File: config.mk
export PLATFORM = ihp-sg13g2
export DESIGN_NAME = jk_bank_arbiter_flat
export DESIGN_NICKNAME = d
export VERILOG_FILES = /design/src/rtl/jk_bank_pkg.sv /design/src/rtl/jk_bank_arbiter_if.sv /design/src/rtl/rr_arbiter.sv /design/src/rtl/jk_bank_arbiter.sv /design/src/flat_wrapper.sv
export SDC_FILE = /design/constraint.sdc
export NUM_CORES = 1
export LEC_CHECK = 0
export BUFFER_PORTS_ARGS = -buffer_cell sg13g2_buf_2
export CAP_MARGIN = 20
export CORE_AREA = 20 20 101 104
export DETAILED_ROUTE_END_ITERATION = 16
export DIE_AREA = 0 0 121 124
export PLACE_DENSITY = 0.81
export SKIP_CTS_REPAIR_TIMING = 1
export SYNTH_ARGS = -nofsm -noshare
export SYNTH_HDL_FRONTEND = slang
export SYNTH_HIERARCHICAL = 1
export SYNTH_SLANG_ARGS = --single-unit
File: constraint.sdc
create_clock -name clk -period 1.78 [get_ports clk]
set_clock_uncertainty 0.15 [all_clocks]
set_input_delay 0.089 -clock clk [delete_from_list [all_inputs] [get_ports clk]]
set_output_delay 0.089 -clock clk [all_outputs]
set_load 0.01 [all_outputs]
File: src/rtl/jk_bank_pkg.sv
// Shared types and the per-cell JK update rule for the JK bank arbiter.
package jk_bank_pkg;

    typedef enum logic [1:0] {
        JK_HOLD = 2'b00,
        JK_SET  = 2'b01,
        JK_CLR  = 2'b10,
        JK_TGL  = 2'b11
    } jk_op_t;

    typedef enum logic [1:0] {
        IDLE,
        APPLY,
        DONE
    } state_t;

    function automatic logic jk_next(jk_op_t op, logic q);
        case (op)
            JK_HOLD: return q;
            JK_SET:  return 1'b1;
            JK_CLR:  return 1'b0;
            JK_TGL:  return ~q;
            default: return q;
        endcase
    endfunction

endpackage

File: src/rtl/jk_bank_arbiter_if.sv
// Request bus of the JK bank arbiter: per-requester command fields plus one-hot ready.
interface jk_bank_arbiter_if #(
    parameter int unsigned W    = 8,
    parameter int unsigned NREQ = 4,
    parameter int unsigned CNTW = 4
);
    logic [NREQ-1:0]      req_valid;
    logic [2*NREQ-1:0]    req_op;
    logic [W*NREQ-1:0]    req_mask;
    logic [CNTW*NREQ-1:0] req_rpt;
    logic [NREQ-1:0]      req_lock;
    logic [NREQ-1:0]      req_ready;

    modport master (
        output req_valid, req_op, req_mask, req_rpt, req_lock,
        input  req_ready
    );

    modport slave (
        input  req_valid, req_op, req_mask, req_rpt, req_lock,
        output req_ready
    );
endinterface

File: src/rtl/rr_arbiter.sv
// Combinational round-robin pick: first valid requester at or after ptr, wrapping.
module rr_arbiter #(
    parameter int unsigned NREQ = 4
) (
    input  logic [NREQ-1:0]         valid,
    input  logic [$clog2(NREQ)-1:0] ptr,
    output logic [NREQ-1:0]         grant,
    output logic [$clog2(NREQ)-1:0] idx,
    output logic                    any
);
    localparam int unsigned IDW = $clog2(NREQ);

    int unsigned cand;

    always_comb begin
        grant = '0;
        idx   = '0;
        any   = 1'b0;
        cand  = 0;
        for (int k = 0; k < NREQ; k++) begin
            cand = (32'(ptr) + 32'(k)) % NREQ;
            if (!any && valid[cand]) begin
                any         = 1'b1;
                grant[cand] = 1'b1;
                idx         = cand[IDW-1:0];
            end
        end
    end

endmodule

File: src/rtl/jk_bank_arbiter.sv
// Round-robin shared JK cell bank; one command per grant, applied rpt+1 times.
// Optional keep-grant lock feature compiled in with macro JK_LOCK_EN.
module jk_bank_arbiter
    import jk_bank_pkg::*;
#(
    parameter int unsigned W    = 8,
    parameter int unsigned NREQ = 4,
    parameter int unsigned CNTW = 4
) (
    input  logic                    clk,
    input  logic                    rst_n,
    jk_bank_arbiter_if.slave        bus,
    output logic [W-1:0]            q,
    output logic                    busy,
    output logic                    done,
    output logic [$clog2(NREQ)-1:0] done_id
);
    localparam int unsigned IDW = $clog2(NREQ);

    state_t          state_q, state_d;
    logic [IDW-1:0]  ptr_q, ptr_d, id_q, id_d;
    jk_op_t          op_q, op_d;
    logic [W-1:0]    mask_q, mask_d, bank_q, bank_d;
    logic [CNTW-1:0] cnt_q, cnt_d;
    logic [NREQ-1:0] arb_valid, grant;
    logic [IDW-1:0]  win;
    logic            any;
    logic            adv;

`ifdef JK_LOCK_EN
    logic           lock_vld_q, lock_vld_d, cmd_lock_q, cmd_lock_d;
    logic [IDW-1:0] lock_owner_q, lock_owner_d;

    assign arb_valid = lock_vld_q ? (bus.req_valid & (NREQ'(1) << lock_owner_q)) : bus.req_valid;
`else
    logic unused_lock;
    assign unused_lock = ^bus.req_lock;
    assign arb_valid   = bus.req_valid;
`endif

    rr_arbiter #(.NREQ(NREQ)) u_rr (
        .valid (arb_valid),
        .ptr   (ptr_q),
        .grant (grant),
        .idx   (win),
        .any   (any)
    );

    always_comb begin
        state_d       = state_q;
        ptr_d         = ptr_q;
        id_d          = id_q;
        op_d          = op_q;
        mask_d        = mask_q;
        cnt_d         = cnt_q;
        bank_d        = bank_q;
        adv           = 1'b1;
        bus.req_ready = '0;
`ifdef JK_LOCK_EN
        lock_vld_d    = lock_vld_q;
        lock_owner_d  = lock_owner_q;
        cmd_lock_d    = cmd_lock_q;
`endif
        unique case (state_q)
            IDLE: begin
                if (any) begin
                    bus.req_ready = grant;
                    id_d          = win;
                    op_d          = jk_op_t'(bus.req_op[2*win +: 2]);
                    mask_d        = bus.req_mask[W*win +: W];
                    cnt_d         = bus.req_rpt[CNTW*win +: CNTW];
                    state_d       = APPLY;
`ifdef JK_LOCK_EN
                    cmd_lock_d = bus.req_lock[win];
                    if (bus.req_lock[win]) begin
                        lock_vld_d   = 1'b1;
                        lock_owner_d = win;
                    end
`endif
                end
            end
            APPLY: begin
                for (int b = 0; b < W; b++) begin
                    bank_d[b] = mask_q[b] ? jk_next(op_q, bank_q[b]) : bank_q[b];
                end
                if (cnt_q == '0) state_d = DONE;
                else             cnt_d   = cnt_q - 1'b1;
            end
            DONE: begin
                state_d = IDLE;
`ifdef JK_LOCK_EN
                // Owner's unlocked command releases the lock; otherwise ptr is frozen.
                if (lock_vld_q) begin
                    if (id_q == lock_owner_q && !cmd_lock_q) lock_vld_d = 1'b0;
                    else                                     adv        = 1'b0;
                end
`endif
                if (adv) ptr_d = (id_q == IDW'(NREQ - 1)) ? '0 : id_q + 1'b1;
            end
            default: state_d = IDLE;
        endcase
    end

    always_ff @(posedge clk or negedge rst_n) begin
        if (!rst_n) begin
            state_q <= IDLE;
            ptr_q   <= '0;
            id_q    <= '0;
            op_q    <= JK_HOLD;
            mask_q  <= '0;
            cnt_q   <= '0;
            bank_q  <= '0;
        end else begin
            state_q <= state_d;
            ptr_q   <= ptr_d;
            id_q    <= id_d;
            op_q    <= op_d;
            mask_q  <= mask_d;
            cnt_q   <= cnt_d;
            bank_q  <= bank_d;
        end
    end

`ifdef JK_LOCK_EN
    always_ff @(posedge clk or negedge rst_n) begin
        if (!rst_n) begin
            lock_vld_q   <= 1'b0;
            lock_owner_q <= '0;
            cmd_lock_q   <= 1'b0;
        end else begin
            lock_vld_q   <= lock_vld_d;
            lock_owner_q <= lock_owner_d;
            cmd_lock_q   <= cmd_lock_d;
        end
    end
`endif

    assign q       = bank_q;
    assign busy    = (state_q != IDLE);
    assign done    = (state_q == DONE);
    assign done_id = done ? id_q : '0;

endmodule

File: src/flat_wrapper.sv
// flat-port wrapper written by rule: the top's interface ports become plain ports
module jk_bank_arbiter_flat import jk_bank_pkg::*;
#(
    parameter int unsigned W    = 8,
    parameter int unsigned NREQ = 4,
    parameter int unsigned CNTW = 4
)
  (clk, rst_n, q, busy, done, done_id, bus_req_valid, bus_req_op, bus_req_mask, bus_req_rpt, bus_req_lock, bus_req_ready);
  jk_bank_arbiter_if #(.W(W), .NREQ(NREQ), .CNTW(CNTW)) bus_i ();
  input  logic clk;
  input  logic rst_n;
  output logic [W-1:0] q;
  output logic busy;
  output logic done;
  output logic [$clog2(NREQ)-1:0] done_id;
  input wire logic [$bits(bus_i.req_valid)-1:0] bus_req_valid;
  input wire logic [$bits(bus_i.req_op)-1:0] bus_req_op;
  input wire logic [$bits(bus_i.req_mask)-1:0] bus_req_mask;
  input wire logic [$bits(bus_i.req_rpt)-1:0] bus_req_rpt;
  input wire logic [$bits(bus_i.req_lock)-1:0] bus_req_lock;
  output wire logic [$bits(bus_i.req_ready)-1:0] bus_req_ready;
  assign bus_i.req_valid = bus_req_valid;
  assign bus_i.req_op = bus_req_op;
  assign bus_i.req_mask = bus_req_mask;
  assign bus_i.req_rpt = bus_req_rpt;
  assign bus_i.req_lock = bus_req_lock;
  assign bus_req_ready = bus_i.req_ready;
  jk_bank_arbiter #(.W(W), .NREQ(NREQ), .CNTW(CNTW)) u_core (.clk(clk), .rst_n(rst_n), .bus(bus_i), .q(q), .busy(busy), .done(done), .done_id(done_id));
endmodule
* Word level (Yosys, flattened, before mapping) *
Index checks and enable logic that the tools add are counted.
Widths: inputs -> output; s select.

storage, ports and cells
  flip-flop bits (word level) = 28
  output and inout bits = 16
  logic and storage cells = 123

cells by class
  add/sub/neg operators = 5
  magnitude comparators = 8
  equality and inequality tests = 9
  shift-type cells = 3
  mux-type cells = 46
  bitwise operators = 12
  reduce and logical (&&, ||, !) cells = 26

operator list
  operator             number
  $mux 4               8
  $shiftx 32x6->8      1
  $reduce_and 3->1     9
  $pmux 1 s3           8
  $mux 2               8
  $shiftx 16x5->4      1
  $lt 2x3->1 const B   4
  $mux 1               12
  $or 4x4->4           3
  $not 1->1            9
  $bmux 1 s2           4
  $demux 1 s2          4
  $eq 2x2->1 const B   4
  $ge 2x1->1 const B   4
  $pmux 4 s2           1
  $shiftx 8x4->2       1
  $logic_and 1x1->1    7
  $add 2x1->2 const B  2
  $add 2x2->2 const B  2
  $eq 2x1->1 const B   2
  $logic_not 2->1      2
  $logic_not 4->1      1
  $ne 2x1->1 const B   2
  $pmux 2 s2           1
  5 further kinds      9

* Longest topological paths before layout *
Gate-level depths: netlist of the first run.

  depth after elaboration = 15
  gate-level depth with buffers = 8
  mapped depth without buffers = 6

* Cells and area by module *
The synthesis of the first run kept the hierarchy.

modules (own cells, without submodules)
  module           instances  cells each  area each (um2)  sequential area each (um2)
  jk_bank_arbiter  1          133         2875.7           1371.7
  rr_arbiter       1          31          303.0            0.0

* Least setup slack after synthesis of the first run *
No wires, ideal clock.

  path type = reg2reg
  from = register u_core.ptr_q[1]
  to = register u_core.mask_q[0]
  arrival time = 1.144 ns
  data required time = 1.508 ns
  setup slack = 0.364 ns
  stages on the path, launching flop included = 8
  cell sequence = dfrbpq_1 -> buf_8 -> a21o_1 -> a221oi_1 -> buf_2 -> buf_8 -> mux4_1 -> mux2_1

between the ends
  word-level cells in the longest chain between the ends = 13

RTL lines
  what                                                                  line                    source
  start: declaration                                                    jk_bank_arbiter.sv:21   logic [IDW-1:0] ptr_q, ptr_d, id_q, id_d;
  start signal: assignment                                              jk_bank_arbiter.sv:115  ptr_q <= ptr_d;
  parallel branches: the longest is 11 deep, another holds $add 2x1->2  --
  $mux 2 *                                                              rr_arbiter.sv:22        if (!any && valid[cand]) begin
  net u_core.win[0]                                                     jk_bank_arbiter.sv:26   logic [IDW-1:0] win;
  $shiftx 32x6->8 *                                                     jk_bank_arbiter.sv:70   mask_d = bus.req_mask[W*win +: W];
  end signal: assignment                                                jk_bank_arbiter.sv:118  mask_q <= mask_d;
  end: declaration                                                      jk_bank_arbiter.sv:23   logic [W-1:0] mask_q, mask_d, bank_q, bank_d;

Mark *: on every way through the listed nets, which the timed path passes. The select of a mux whose other input is x is not followed.
A chain may end at the register's enable or synchronous reset.

* Worst setup path after layout of the first run *
  from = register u_core.ptr_q[0]
  to = register u_core.cnt_q[2]

between the ends
  word-level cells in the longest chain between the ends = 15

RTL lines
  what                                                                  line                    source
  parallel branches: the longest is 11 deep, another holds $add 2x1->2  --
  $mux 2 *                                                              rr_arbiter.sv:22
  net u_core.win[1]                                                     jk_bank_arbiter.sv:26
  $shiftx 16x5->4 *                                                     jk_bank_arbiter.sv:71   cnt_d = bus.req_rpt[CNTW*win +: CNTW];
  $mux 4 *                                                              jk_bank_arbiter.sv:66   if (any) begin
  $pmux 4 s2 *                                                          jk_bank_arbiter.sv:64   unique case (state_q)
  end signal: assignment                                                jk_bank_arbiter.sv:119  cnt_q <= cnt_d;
  end: declaration                                                      jk_bank_arbiter.sv:24   logic [CNTW-1:0] cnt_q, cnt_d;

Marks and branches as above.

==> implementation parameters, run 1 <==
Parameter                              Value

Yosys
  Post-synth top area share    0.432
  Yosys warning total    5
  Flip-flop and latch count after synthesis    28
  Average footprint of a synthesized cell    ~19 um^2
  Fraction of the yosys area taken by sequential cells    0.432
  Number of different library cells in the post-synthesis netlist    28
  Mux contribution to synthesized area    0.243
  Area share of and/or/nand/nor cells after synthesis    0.155
  Main synth FF type    dfrbpq_1
  Netlist area before placement    ~3200 um^2
  Top cell type by total area after synthesis    dfrbpq_1
  Net count after synthesis    between 200 and 250
  Main combinational cell family by area after synthesis    multiplexers
  Synthesized-area fraction occupied by ao, oa, aoi and oai cells    0.106
  Synth top area cells    dfrbpq_1 43%, mux4_1 17%, mux2_1 6.8%
  Synthesized netlist cell count    164
  Xor and xnor fraction of the mapped netlist area    0.00457

Min path
  Class of the worst hold path    in -> reg

Setup path
  Critical Path, Cell by Cell    buf_1 -> nand2b_1 -> a21oi_1 -> a21oi_1 -> buf_2 -> mux4_1 -> o21ai_1 -> nor2b_1
  Worst Path Arrival    1.45 ns
  Required time at the endpoint of the critical path    1.71 ns
  Kind of start point of the critical path    flip-flop
  Slowest Stage Delay on Critical Path    0.23 ns
  Critical path class    reg -> reg
  Buffers and inverters on the worst path    2
  Most common cell on crit path    a21oi_1
  Slowest-stage cell, CP    a21oi_1
  Type of destination of the critical path    flip-flop
  Maximum fanout along the worst path    7
  Worst path top cell family by delay    compound AO/OA/AOI/OAI gates

Timing
  Total setup violations reported at the end of the flow    0
  Worst hold-check slack    ~0.083 ns
  Final cycle utilization of the critical path    0.857
  Relative slew slack    0.903
  Time the final worst path needs with I/O delays and setup    1.53 ns
  Fmax    approximately 660 MHz
  Final worst-path setup slack    0.255 ns
  Number of max-fanout violations in the final report    0
  Hold Vio Cnt, Final    0
  Measured slew at the worst slew-check pin    0.244 ns
  Final max-slew violation count    0
  Setup Total Neg Slack    0 ns
  Setup repair after global routing missed its margin    no

Place
  Placed Instance Area    between 3000 and 4000 um^2
  Placed cell count    243
  I/O Buffers    between 70 and 80
  Final RePlAce weighted congestion    0.569
  Pre-CTS worst setup slack    0.275 ns
  Placed wire-length estimate after detailed placement    5.66 mm

Clock tree
  Num CTS Buffers    5
  Maximum root-to-sink buffer count    2
  Clk Latency, worst-skew pair    ~0.19 ns
  Clk sink count    28
  Buffer cell driving the clock tree root    buf_4
  Deepest level of the CTS H-tree    2
  Clock input transition at the sequential cells of the worst setup and hold paths    0.05 ns
  Clock tree from TritonCTS    built

Power and ir drop
  Comb power frac    0.389
  Worst vdd ir    0.0121 V
  Total power    2.69 mW
  Net switching power    0.715 mW
  Fraction of power consumed by sequential logic    0.528
  Clock network fraction of total power    0.084
  Pleak    180 nW
  Pwr Density    approximately 680 nW/um^2
  Internal power    1.97 mW
  Switching portion of total power    0.266

Global routing
  Global route overflow    0
  First-pass GRT wire length    10.1 mm
  Maximum number of pins on one net before global-route repair    9
  Overall track demand over capacity in global routing    0.0614
  Vias in the first global route    1481
  Antenna violations before repair    0

Die
  I/O Pins    82
  Floorplan die area    15000 um^2
  Initial cell density of the core    0.497
  Die height    roughly 120 um
  Placeable Area    6400 um^2
  Standard-cell row count    21
  Chip Width    121 um
  Number of well taps    0

Layout
  Core Util, Final    0.613
  Finished layout cell area    3930 um^2
  Number of diodes    0
  Post-route insts no fill    249
  Final nets    317
  Share of layout cells above drive strength 1    0.369
  Growth of design area from synthesis to finish    23.5%

Routing
  Remaining design rule violation count    0
  Remaining antenna violation count after routing    0
  DRT iter0 DRCs    84
  Sum of routed wire length over all layers    6.73 mm
  DR vias/cell    6.04
  Number of iterations in the first detailed-routing pass    4
  Routed vias    approximately 1500
  Routed wirelength normalized by instance count    roughly 27 um

Status
  Run status    finished clean

Job
  Max cap viols    0
## layout by cell type (no fill, tap or decap), drive strengths merged, types with 2 or more instances in the layout
master,count
mux2,13
nand2,5
nand2b,5
nand4,2
a21o,5
nor2b,12
inv,11
a22oi,2
mux4,14
a21oi,15
nand3,11
o21ai,8
and2,9
buf,93
a221oi,3
dfrbpq,28
nor2,8
## area by class of cell
| cell class | count | area (um^2) |
|---|---|---|
| multi-input combinational | 116 | 1620 |
| inverter | 11 | 61.7 |
| clock buffer | 5 | 72.6 |
| sequential | 28 | 1370 |
| fill | 340 | 2470 |
| timing repair buffer | 89 | 804 |
## tightest hold or removal path, cell delays in order
cell and delay (ns):
buf_2 0.05, mux4_1 0.14, mux2_1 0.08
## worst paths after layout
check                                             from                             to  depth (start not counted)  slack [ns]
min reg2reg                    u_core/q[6]$_DFFE_PN0P_        u_core/q[6]$_DFFE_PN0P_                          2        0.15
max reg2reg                u_core/ptr_q[0]$_DFFE_PN0P_    u_core/cnt_q[2]$_DFFE_PN0P_                          8        0.25
min                                      bus_req_op[3]     u_core/op_q[1]$_DFFE_PN0P_                          3        0.08
max in group asynchronous                        rst_n  u_core/state_q[1]$_DFFE_PN0P_                          4        0.66
min in group asynchronous                        rst_n   u_core/mask_q[4]$_DFFE_PN0P_                          2        0.36
max                        u_core/ptr_q[0]$_DFFE_PN0P_    u_core/cnt_q[2]$_DFFE_PN0P_                          8        0.25
## Yosys cell counts, drive strengths merged, types with 8 or more instances
cell / n
a21oi: 15
and2: 9
buf: 9
dfrbpq: 28
inv: 11
mux2: 13
mux4: 14
nand3: 11
nor2: 8
nor2b: 12
o21ai: 8
## sequential cells by signal, summed over array words and instances, names as in the netlist
signal / count
u_core/mask_q: 8
u_core/q: 8
u_core/cnt_q: 4
u_core/id_q: 2
u_core/op_q: 2
u_core/ptr_q: 2
u_core/state_q: 2
## cell families after synthesis
family / after synthesis
muxes: 27
and+or+nand+nor: 55
xor gates and xnor gates: 1
AOI/OAI and AO/OA: 33
DFF: 28
buffers and inverters: 20
## power by group through the flow
stage / logic [mW] / clock network [mW] / registers (mW)
detailed placement: 1.04 / 0 / 1.43
global route: 1.14 / 0.252 / 1.44
CTS: 1.05 / 0.232 / 1.42
floorplan: 0.812 / 0 / 1.41
global placement: 1.01 / 0 / 1.42
finish: 1.04 / 0.226 / 1.42
## per-layer routing
| metal | wire length [um] | track usage |
|---|---|---|
| Metal2 | 3860 | 0.164 |
| Metal3 | 2670 | 0.0898 |
| Metal4 | 203 | 0 |
| Metal5 | 0 | 0 |
No activity file was read; power rests on OpenSTA's default activity.
==> inputs of run 2 (changes only) <==
--- a/config.mk
+++ b/config.mk
@@ -5,11 +5,12 @@
 export SDC_FILE = /design/constraint.sdc
 export NUM_CORES = 1
 export LEC_CHECK = 0
+export ABC_AREA = 1
 export BUFFER_PORTS_ARGS = -buffer_cell sg13g2_buf_2
 export CAP_MARGIN = 20
-export CORE_AREA = 20 20 101 104
+export CORE_AREA = 20 20 110 113
 export DETAILED_ROUTE_END_ITERATION = 16
-export DIE_AREA = 0 0 121 124
+export DIE_AREA = 0 0 130 133
 export PLACE_DENSITY = 0.81
 export SKIP_CTS_REPAIR_TIMING = 1
 export SYNTH_ARGS = -nofsm -noshare
==> run 2 against run 1 <==
Net effect:
- critical path depth rose by 5
- synthesized cell count grew 110%
- worst hold slack got worse by 0.055 ns
- combinational power is 150% higher
- flip-flop and latch count stayed put
- non-clock buffer count increased by 37
- sequential share of layout area is 8.7 points lower
- cell area increased by 33%
- synthesized area increased by 33%
==> implementation parameters, run 2 <==
Parameter                              Value

Place
  Placed wire-length estimate after detailed placement    7.71 mm
  Final RePlAce weighted congestion    between 0.6 and 0.7
  I/O Buffers    77
  Pre-CTS worst setup slack    -0.0580 ns
  Placed cell count    438

Setup path
  Worst Setup SP    u_core/ptr_q[0]$_DFFE_PN0P_
  Slowest-stage cell, CP    dfrbpq_2
  Worst path top cell family by delay    simple AND/OR/NAND/NOR gates
  Maximum fanout along the worst path    7
  Kind of start point of the critical path    flip-flop
  Type of destination of the critical path    flip-flop
  Buffers and inverters on the worst path    3
  Critical Path, Cell by Cell    buf_2 -> xor2_1 -> nand2_1 -> nand2_2 -> nand2_2 -> nor2b_2 -> a21oi_2 -> buf_8 -> buf_2 -> o21ai_1 -> o21ai_1 -> nand2_1 -> o21ai_1
  Critical path class    reg -> reg
  Required time at the endpoint of the critical path    1.69 ns
  Most common cell on crit path    o21ai_1
  Worst Path Arrival    1.59 ns
  Worst reg2reg path startpoint    u_core/ptr_q[0]$_DFFE_PN0P_
  Slowest Stage Delay on Critical Path    between 0.2 and 0.25 ns

Global routing
  Vias in the first global route    2489
  Global route overflow    0
  Maximum number of pins on one net before global-route repair    9
  Overall track demand over capacity in global routing    0.0736
  First-pass GRT wire length    roughly 15 mm
  Antenna violations before repair    0

Timing
  Final worst-path setup slack    just under 0.1 ns
  Time the final worst path needs with I/O delays and setup    1.68 ns
  Setup repair after global routing missed its margin    yes
  Setup Total Neg Slack    0 ns
  Final max-slew violation count    0
  Final cycle utilization of the critical path    0.944
  Fmax    about 590 MHz
  Relative slew slack    0.915
  Total setup violations reported at the end of the flow    0
  Number of max-fanout violations in the final report    0
  Hold Vio Cnt, Final    0
  Measured slew at the worst slew-check pin    0.212 ns

Min path
  Hold_sp    bus_req_mask[27]
  Class of the worst hold path    in -> reg

Yosys
  Number of different library cells in the post-synthesis netlist    28
  Average footprint of a synthesized cell    roughly 12 um^2
  Top cell types by occurrence after synthesis    74 x nand2_1, 45 x nand3_1, 33 x inv_1
  Synthesized netlist cell count    346
  Main synth FF type    dfrbpq_1
  Synth top area cells    dfrbpq_1 32%, nand2_1 13%, nand3_1 9.7%
  Flip-flop and latch count after synthesis    28
  Post-synth top area share    0.325
  Netlist area before placement    around 4200 um^2
  Cell with the most instances after synthesis    nand2_1
  Net count after synthesis    412
  Fraction of the yosys area taken by sequential cells    0.325
  Top cell type by total area after synthesis    dfrbpq_1
  Yosys warning total    5

Layout
  Number of diodes    0
  Commonest cells after routing, fill and taps aside    84 x buf_2, 69 x nand2_1, 45 x nand3_1
  Count of filler cells inserted in the layout    440
  Most common library cell in the layout ignoring fill and taps    buf_2
  Post-route insts no fill    459
  Footprint of the flip-flops and latches    between 1000 and 1500 um^2
  Growth of design area from synthesis to finish    23.9%
  Final nets    527
  Share of layout cells above drive strength 1    0.307
  Area occupied by multi-input gates    between 2000 and 2500 um^2

Power and ir drop
  Internal power    2.59 mW
  Worst vdd ir    ~0.015 V
  Clock network fraction of total power    0.051
  Pwr Density    approximately 810 nW/um^2
  Comb power frac    0.610
  Switching portion of total power    0.391
  Fraction of power consumed by sequential logic    0.338
  Net switching power    1.66 mW
  Pleak    190 nW

Clock tree
  Clk sink count    28
  Buffer cell driving the clock tree root    buf_4
  Num CTS Buffers    5
  Deepest level of the CTS H-tree    2
  Clock input transition at the sequential cells of the worst setup and hold paths    0.05 ns
  Clk Latency, worst-skew pair    0.19 ns
  Maximum root-to-sink buffer count    2
  Clock tree from TritonCTS    built

Die
  Chip Width    130 um
  Die height    133 um
  Number of well taps    0
  Standard-cell row count    23
  Placeable Area    7800 um^2
  Initial cell density of the core    0.541
  I/O Pins    slightly above 80
  Floorplan die area    17300 um^2

Routing
  Metal2 Wirelength    5.18 mm
  Number of iterations in the first detailed-routing pass    4
  WL Metal4    165 um
  Remaining design rule violation count    0
  Routed vias    2497
  Sum of routed wire length over all layers    9.37 mm
  Routed wirelength normalized by instance count    20.4 um
  DR vias/cell    5.44
  Remaining antenna violation count after routing    0
  Total Metal3 wirelength after detailed routing    roughly 4.0 mm
  DRT iter0 DRCs    105

Status
  Run status    finished clean

Job
  Max cap viols    0
run 2: cell count changes in the layout (fill, tap and decap cells not counted), sizes merged, moves of 14 or more:
| cell | previous run | this run |
|---|---|---|
| buf | 93 | 130 |
| nor2 | 8 | 38 |
| inv | 11 | 39 |
| nand3 | 11 | 45 |
| mux4 | 14 | 0 |
| o21ai | 8 | 28 |
| nand2 | 5 | 89 |
run 2: worst paths after layout:
kind / to / slack [ns] / cells past startpoint
hold / removal: u_core/mask_q[3]$_DFFE_PN0P_ / 0.03 / 5
setup / recovery: u_core/mask_q[1]$_DFFE_PN0P_ / 0.1 / 13
hold reg to reg: u_core/ptr_q[1]$_DFFE_PN0P_ / 0.15 / 1
max in group asynchronous: u_core/mask_q[2]$_DFFE_PN0P_ / 0.68 / 4
setup reg to reg: u_core/mask_q[1]$_DFFE_PN0P_ / 0.1 / 13
min in group asynchronous: u_core/ptr_q[0]$_DFFE_PN0P_ / 0.35 / 2
run 2: cell families (layout without fill, tap and decap cells):
group / count (synthesis) / in the layout / synth area share
AND/OR/NAND/NOR: 201 / 201 / 0.399
AO/OA/AOI/OAI: 58 / 58 / 0.127
buffers and inverters: 57 / 170 / 0.142
flip-flops: 28 / 28 / 0.325
XOR/XNOR: 2 / 2 / 0.00687
run 2: metal layers:
metal   vias up  share of wire  track usage
Metal5        -              0            0
Metal4        0          0.018     0.000831
Metal3       39           0.43        0.114
Metal2     1093           0.55        0.190
Metal1     1365              -            -
run 2: worst min-delay path: stages:
cell	delay [ns]
buf_2	0.06
inv_1	0.03
a21oi_1	0.06
a21oi_1	0.05
a21oi_1	0.05
run 2: cell type report:
cell class / instances / area share
timing repair buffer: 126 / 0.240
clock buffer: 5 / 0.0139
inverter: 39 / 0.0461
multi-input combinational: 261 / 0.438
sequential: 28 / 0.262
run 2: power by group through the flow:
stage | Sequential [mW] | Clock, mW | Combinational, mW
6_report | 1.44 | 0.218 | 2.59
5_1_grt | 1.46 | 0.244 | 2.89
4_1_cts | 1.43 | 0.225 | 2.28
3_5_place_dp | 1.44 | 0 | 2.27
3_3_place_gp | 1.44 | 0 | 2.20
2_1_floorplan | 1.42 | 0 | 1.78
run 2: per-stage QoR:
stage / utilization / hold slack, ns / instance area, um^2 / total power, mW
finish: 0.671 / 0.0281 / 5230 / 4.25
CTS: 0.636 / -0.00461 / 4960 / 3.94
global placement: 0.627 / 0.129 / 4890 / 3.64
global route: 0.671 / 0.0465 / 5230 / 4.59
detailed placement: 0.627 / 0.139 / 4890 / 3.71
floorplan: - / 0.0360 / 4220 / 3.20
==> inputs of run 3 (changes only) <==
--- a/config.mk
+++ b/config.mk
@@ -11,7 +11,7 @@
 export CORE_AREA = 20 20 110 113
 export DETAILED_ROUTE_END_ITERATION = 16
 export DIE_AREA = 0 0 130 133
-export PLACE_DENSITY = 0.81
+export PLACE_DENSITY_LB_ADDON = 0.1
 export SKIP_CTS_REPAIR_TIMING = 1
 export SYNTH_ARGS = -nofsm -noshare
 export SYNTH_HDL_FRONTEND = slang
==> run 3 against run 2 <==
Net effect:
- sequential power hardly changed
- flip-flop and latch count stayed put
- clock power hardly changed
- sequential share of layout area is 0.13 points lower
- critical endpoint is now u_core/op_q[1]$_DFFE_PN0P_
- highest routed layer unchanged
==> implementation parameters, run 3 (synthesis results as in run 2) <==
Parameter                              Value

Layout
  Most common library cell in the layout ignoring fill and taps    buf_2
  Number of diodes    0
  Commonest cells after routing, fill and taps aside    86 x buf_2, 70 x nand2_1, 45 x nand3_1
  Finished layout cell area    between 5000 and 6000 um^2
  Final nets    531
  Growth of design area from synthesis to finish    24.5%
  Share of layout cells above drive strength 1    0.315

Timing
  Hold Vio Cnt, Final    0
  Relative slew slack    0.908
  Final cycle utilization of the critical path    0.959
  Total setup violations reported at the end of the flow    0
  Fmax    586 MHz
  Setup repair after global routing missed its margin    yes
  Measured slew at the worst slew-check pin    0.230 ns
  Number of max-fanout violations in the final report    0
  Time the final worst path needs with I/O delays and setup    1.71 ns
  Setup Total Neg Slack    0 ns
  Final max-slew violation count    0
  Worst hold-check slack    0.0237 ns

Routing
  Sum of routed wire length over all layers    9.23 mm
  Routed wirelength normalized by instance count    19.9 um
  Number of iterations in the first detailed-routing pass    4
  DR vias/cell    between 5 and 6
  Remaining design rule violation count    0
  Remaining antenna violation count after routing    0
  WL Metal4    around 68 um
  DRT iter0 DRCs    87
  Total Metal3 wirelength after detailed routing    4.44 mm
  Metal2 Wirelength    4.72 mm
  Routed vias    2441

Die
  Placeable Area    7800 um^2
  Initial cell density of the core    0.541
  Chip Width    130 um
  I/O Pins    82
  Standard-cell row count    23
  Number of well taps    0
  Die height    ~130 um
  Floorplan die area    17300 um^2

Power and ir drop
  Internal power    2.55 mW
  Pleak    184 nW
  Pwr Density    799 nW/um^2
  Clock network fraction of total power    0.053
  Worst vdd ir    between 0.01 and 0.015 V
  Fraction of power consumed by sequential logic    0.340
  Comb power frac    0.607
  Total power    4.20 mW
  Net switching power    approximately 1.7 mW
  Switching portion of total power    0.393

Clock tree
  Clk sink count    28
  Num CTS Buffers    5
  Buffer cell driving the clock tree root    buf_4
  Clock input transition at the sequential cells of the worst setup and hold paths    0.05 ns
  Clock tree from TritonCTS    built
  Deepest level of the CTS H-tree    2
  Maximum root-to-sink buffer count    2
  Clk Latency, worst-skew pair    between 0.15 and 0.2 ns

Global routing
  Maximum number of pins on one net before global-route repair    9
  Vias in the first global route    between 2000 and 3000
  Antenna violations before repair    0
  Overall track demand over capacity in global routing    0.0722
  First-pass GRT wire length    roughly 14 mm
  Global route overflow    0

Setup path
  Critical path class    reg -> reg
  Worst Path Arrival    1.62 ns
  Type of destination of the critical path    flip-flop
  Maximum fanout along the worst path    8
  Kind of start point of the critical path    flip-flop
  Required time at the endpoint of the critical path    ~1.7 ns

Place
  I/O Buffers    77
  Placed wire-length estimate after detailed placement    between 7 and 8 mm
  Final RePlAce weighted congestion    about 0.6
  Placed Instance Area    5010 um^2

Status
  Run status    finished clean

Min path
  Class of the worst hold path    in -> reg

Job
  Max cap viols    0
[run 3: cell count changes in the layout (fill, tap and decap cells not counted)]
cell / before / now
a21oi_1: 25 / 21
a21oi_2: 2 / 6
buf_1: 30 / 32
buf_2: 84 / 86
buf_4: 5 / 8
buf_8: 11 / 8
inv_1: 31 / 32
inv_2: 6 / 5
nand2_1: 69 / 70
nand2_2: 20 / 19
nor2_1: 30 / 29
nor2_2: 8 / 9
[run 3: power by group through the flow]
stage / combinational (mW) / sequential, mW / clock (mW)
6_report: 2.55 / 1.43 / 0.221
5_1_grt: 2.83 / 1.46 / 0.249
4_1_cts: 2.38 / 1.43 / 0.230
3_5_place_dp: 2.37 / 1.44 / 0
3_3_place_gp: 2.30 / 1.44 / 0
2_1_floorplan: 1.78 / 1.42 / 0
[run 3: final timing paths]
path / from / end / slack [ns] / depth (start not counted)
setup reg to reg: u_core/ptr_q[0]$_DFFE_PN0P_ / u_core/op_q[1]$_DFFE_PN0P_ / 0.07 / 18
max in group asynchronous: rst_n / u_core/id_q[1]$_DFFE_PN0P_ / 0.66 / 4
hold reg to reg: u_core/id_q[1]$_DFFE_PN0P_ / u_core/ptr_q[1]$_DFFE_PN0P_ / 0.15 / 1
hold / removal: bus_req_mask[29] / u_core/mask_q[5]$_DFFE_PN0P_ / 0.02 / 5
min in group asynchronous: rst_n / u_core/mask_q[6]$_DFFE_PN0P_ / 0.35 / 2
setup / recovery: u_core/ptr_q[0]$_DFFE_PN0P_ / u_core/op_q[1]$_DFFE_PN0P_ / 0.07 / 18
[run 3: stage by stage]
| stage | worst slack [ns] | utilization | cells |
|---|---|---|---|
| finish | 0.0732 | 0.674 | 463 |
| global route | -0.0251 | 0.674 | 463 |
| CTS | -0.0231 | 0.651 | 454 |
| detailed placement | -0.000252 | 0.642 | 449 |
| global placement | 0.0651 | 0.642 | 449 |
| floorplan | 0.169 | - | 346 |
[run 3: worst max-delay path, cell delays in order (launching register included)]
cell,delay (ns)
dfrbpq_2,0.19
buf_8,0.09
inv_8,0.04
buf_8,0.07
nand2_2,0.04
nand2_2,0.05
nor2_2,0.04
nor2_2,0.12
nand2_2,0.08
nand2_2,0.04
nor2b_2,0.04
a21oi_2,0.08
buf_8,0.10
buf_8,0.07
buf_2,0.09
o21ai_1,0.07
o21ai_1,0.10
nand2_1,0.07
o21ai_1,0.04
[run 3: final cells by class]
class	count	area [um^2]
Clock buffer	5	72.6
Fill cell	455	2540
Sequential cell	28	1370
Inverter	39	240
Multi-Input combinational cell	261	2310
Timing Repair Buffer	130	1260
[run 3: layer usage]
| layer | GRT usage | part of all wire | vias to the layer above |
|---|---|---|---|
| Metal5 | 0 | 0 | - |
| Metal4 | 0 | 0.0074 | 0 |
| Metal3 | 0.128 | 0.48 | 20 |
| Metal2 | 0.165 | 0.51 | 1054 |
| Metal1 | - | - | 1367 |
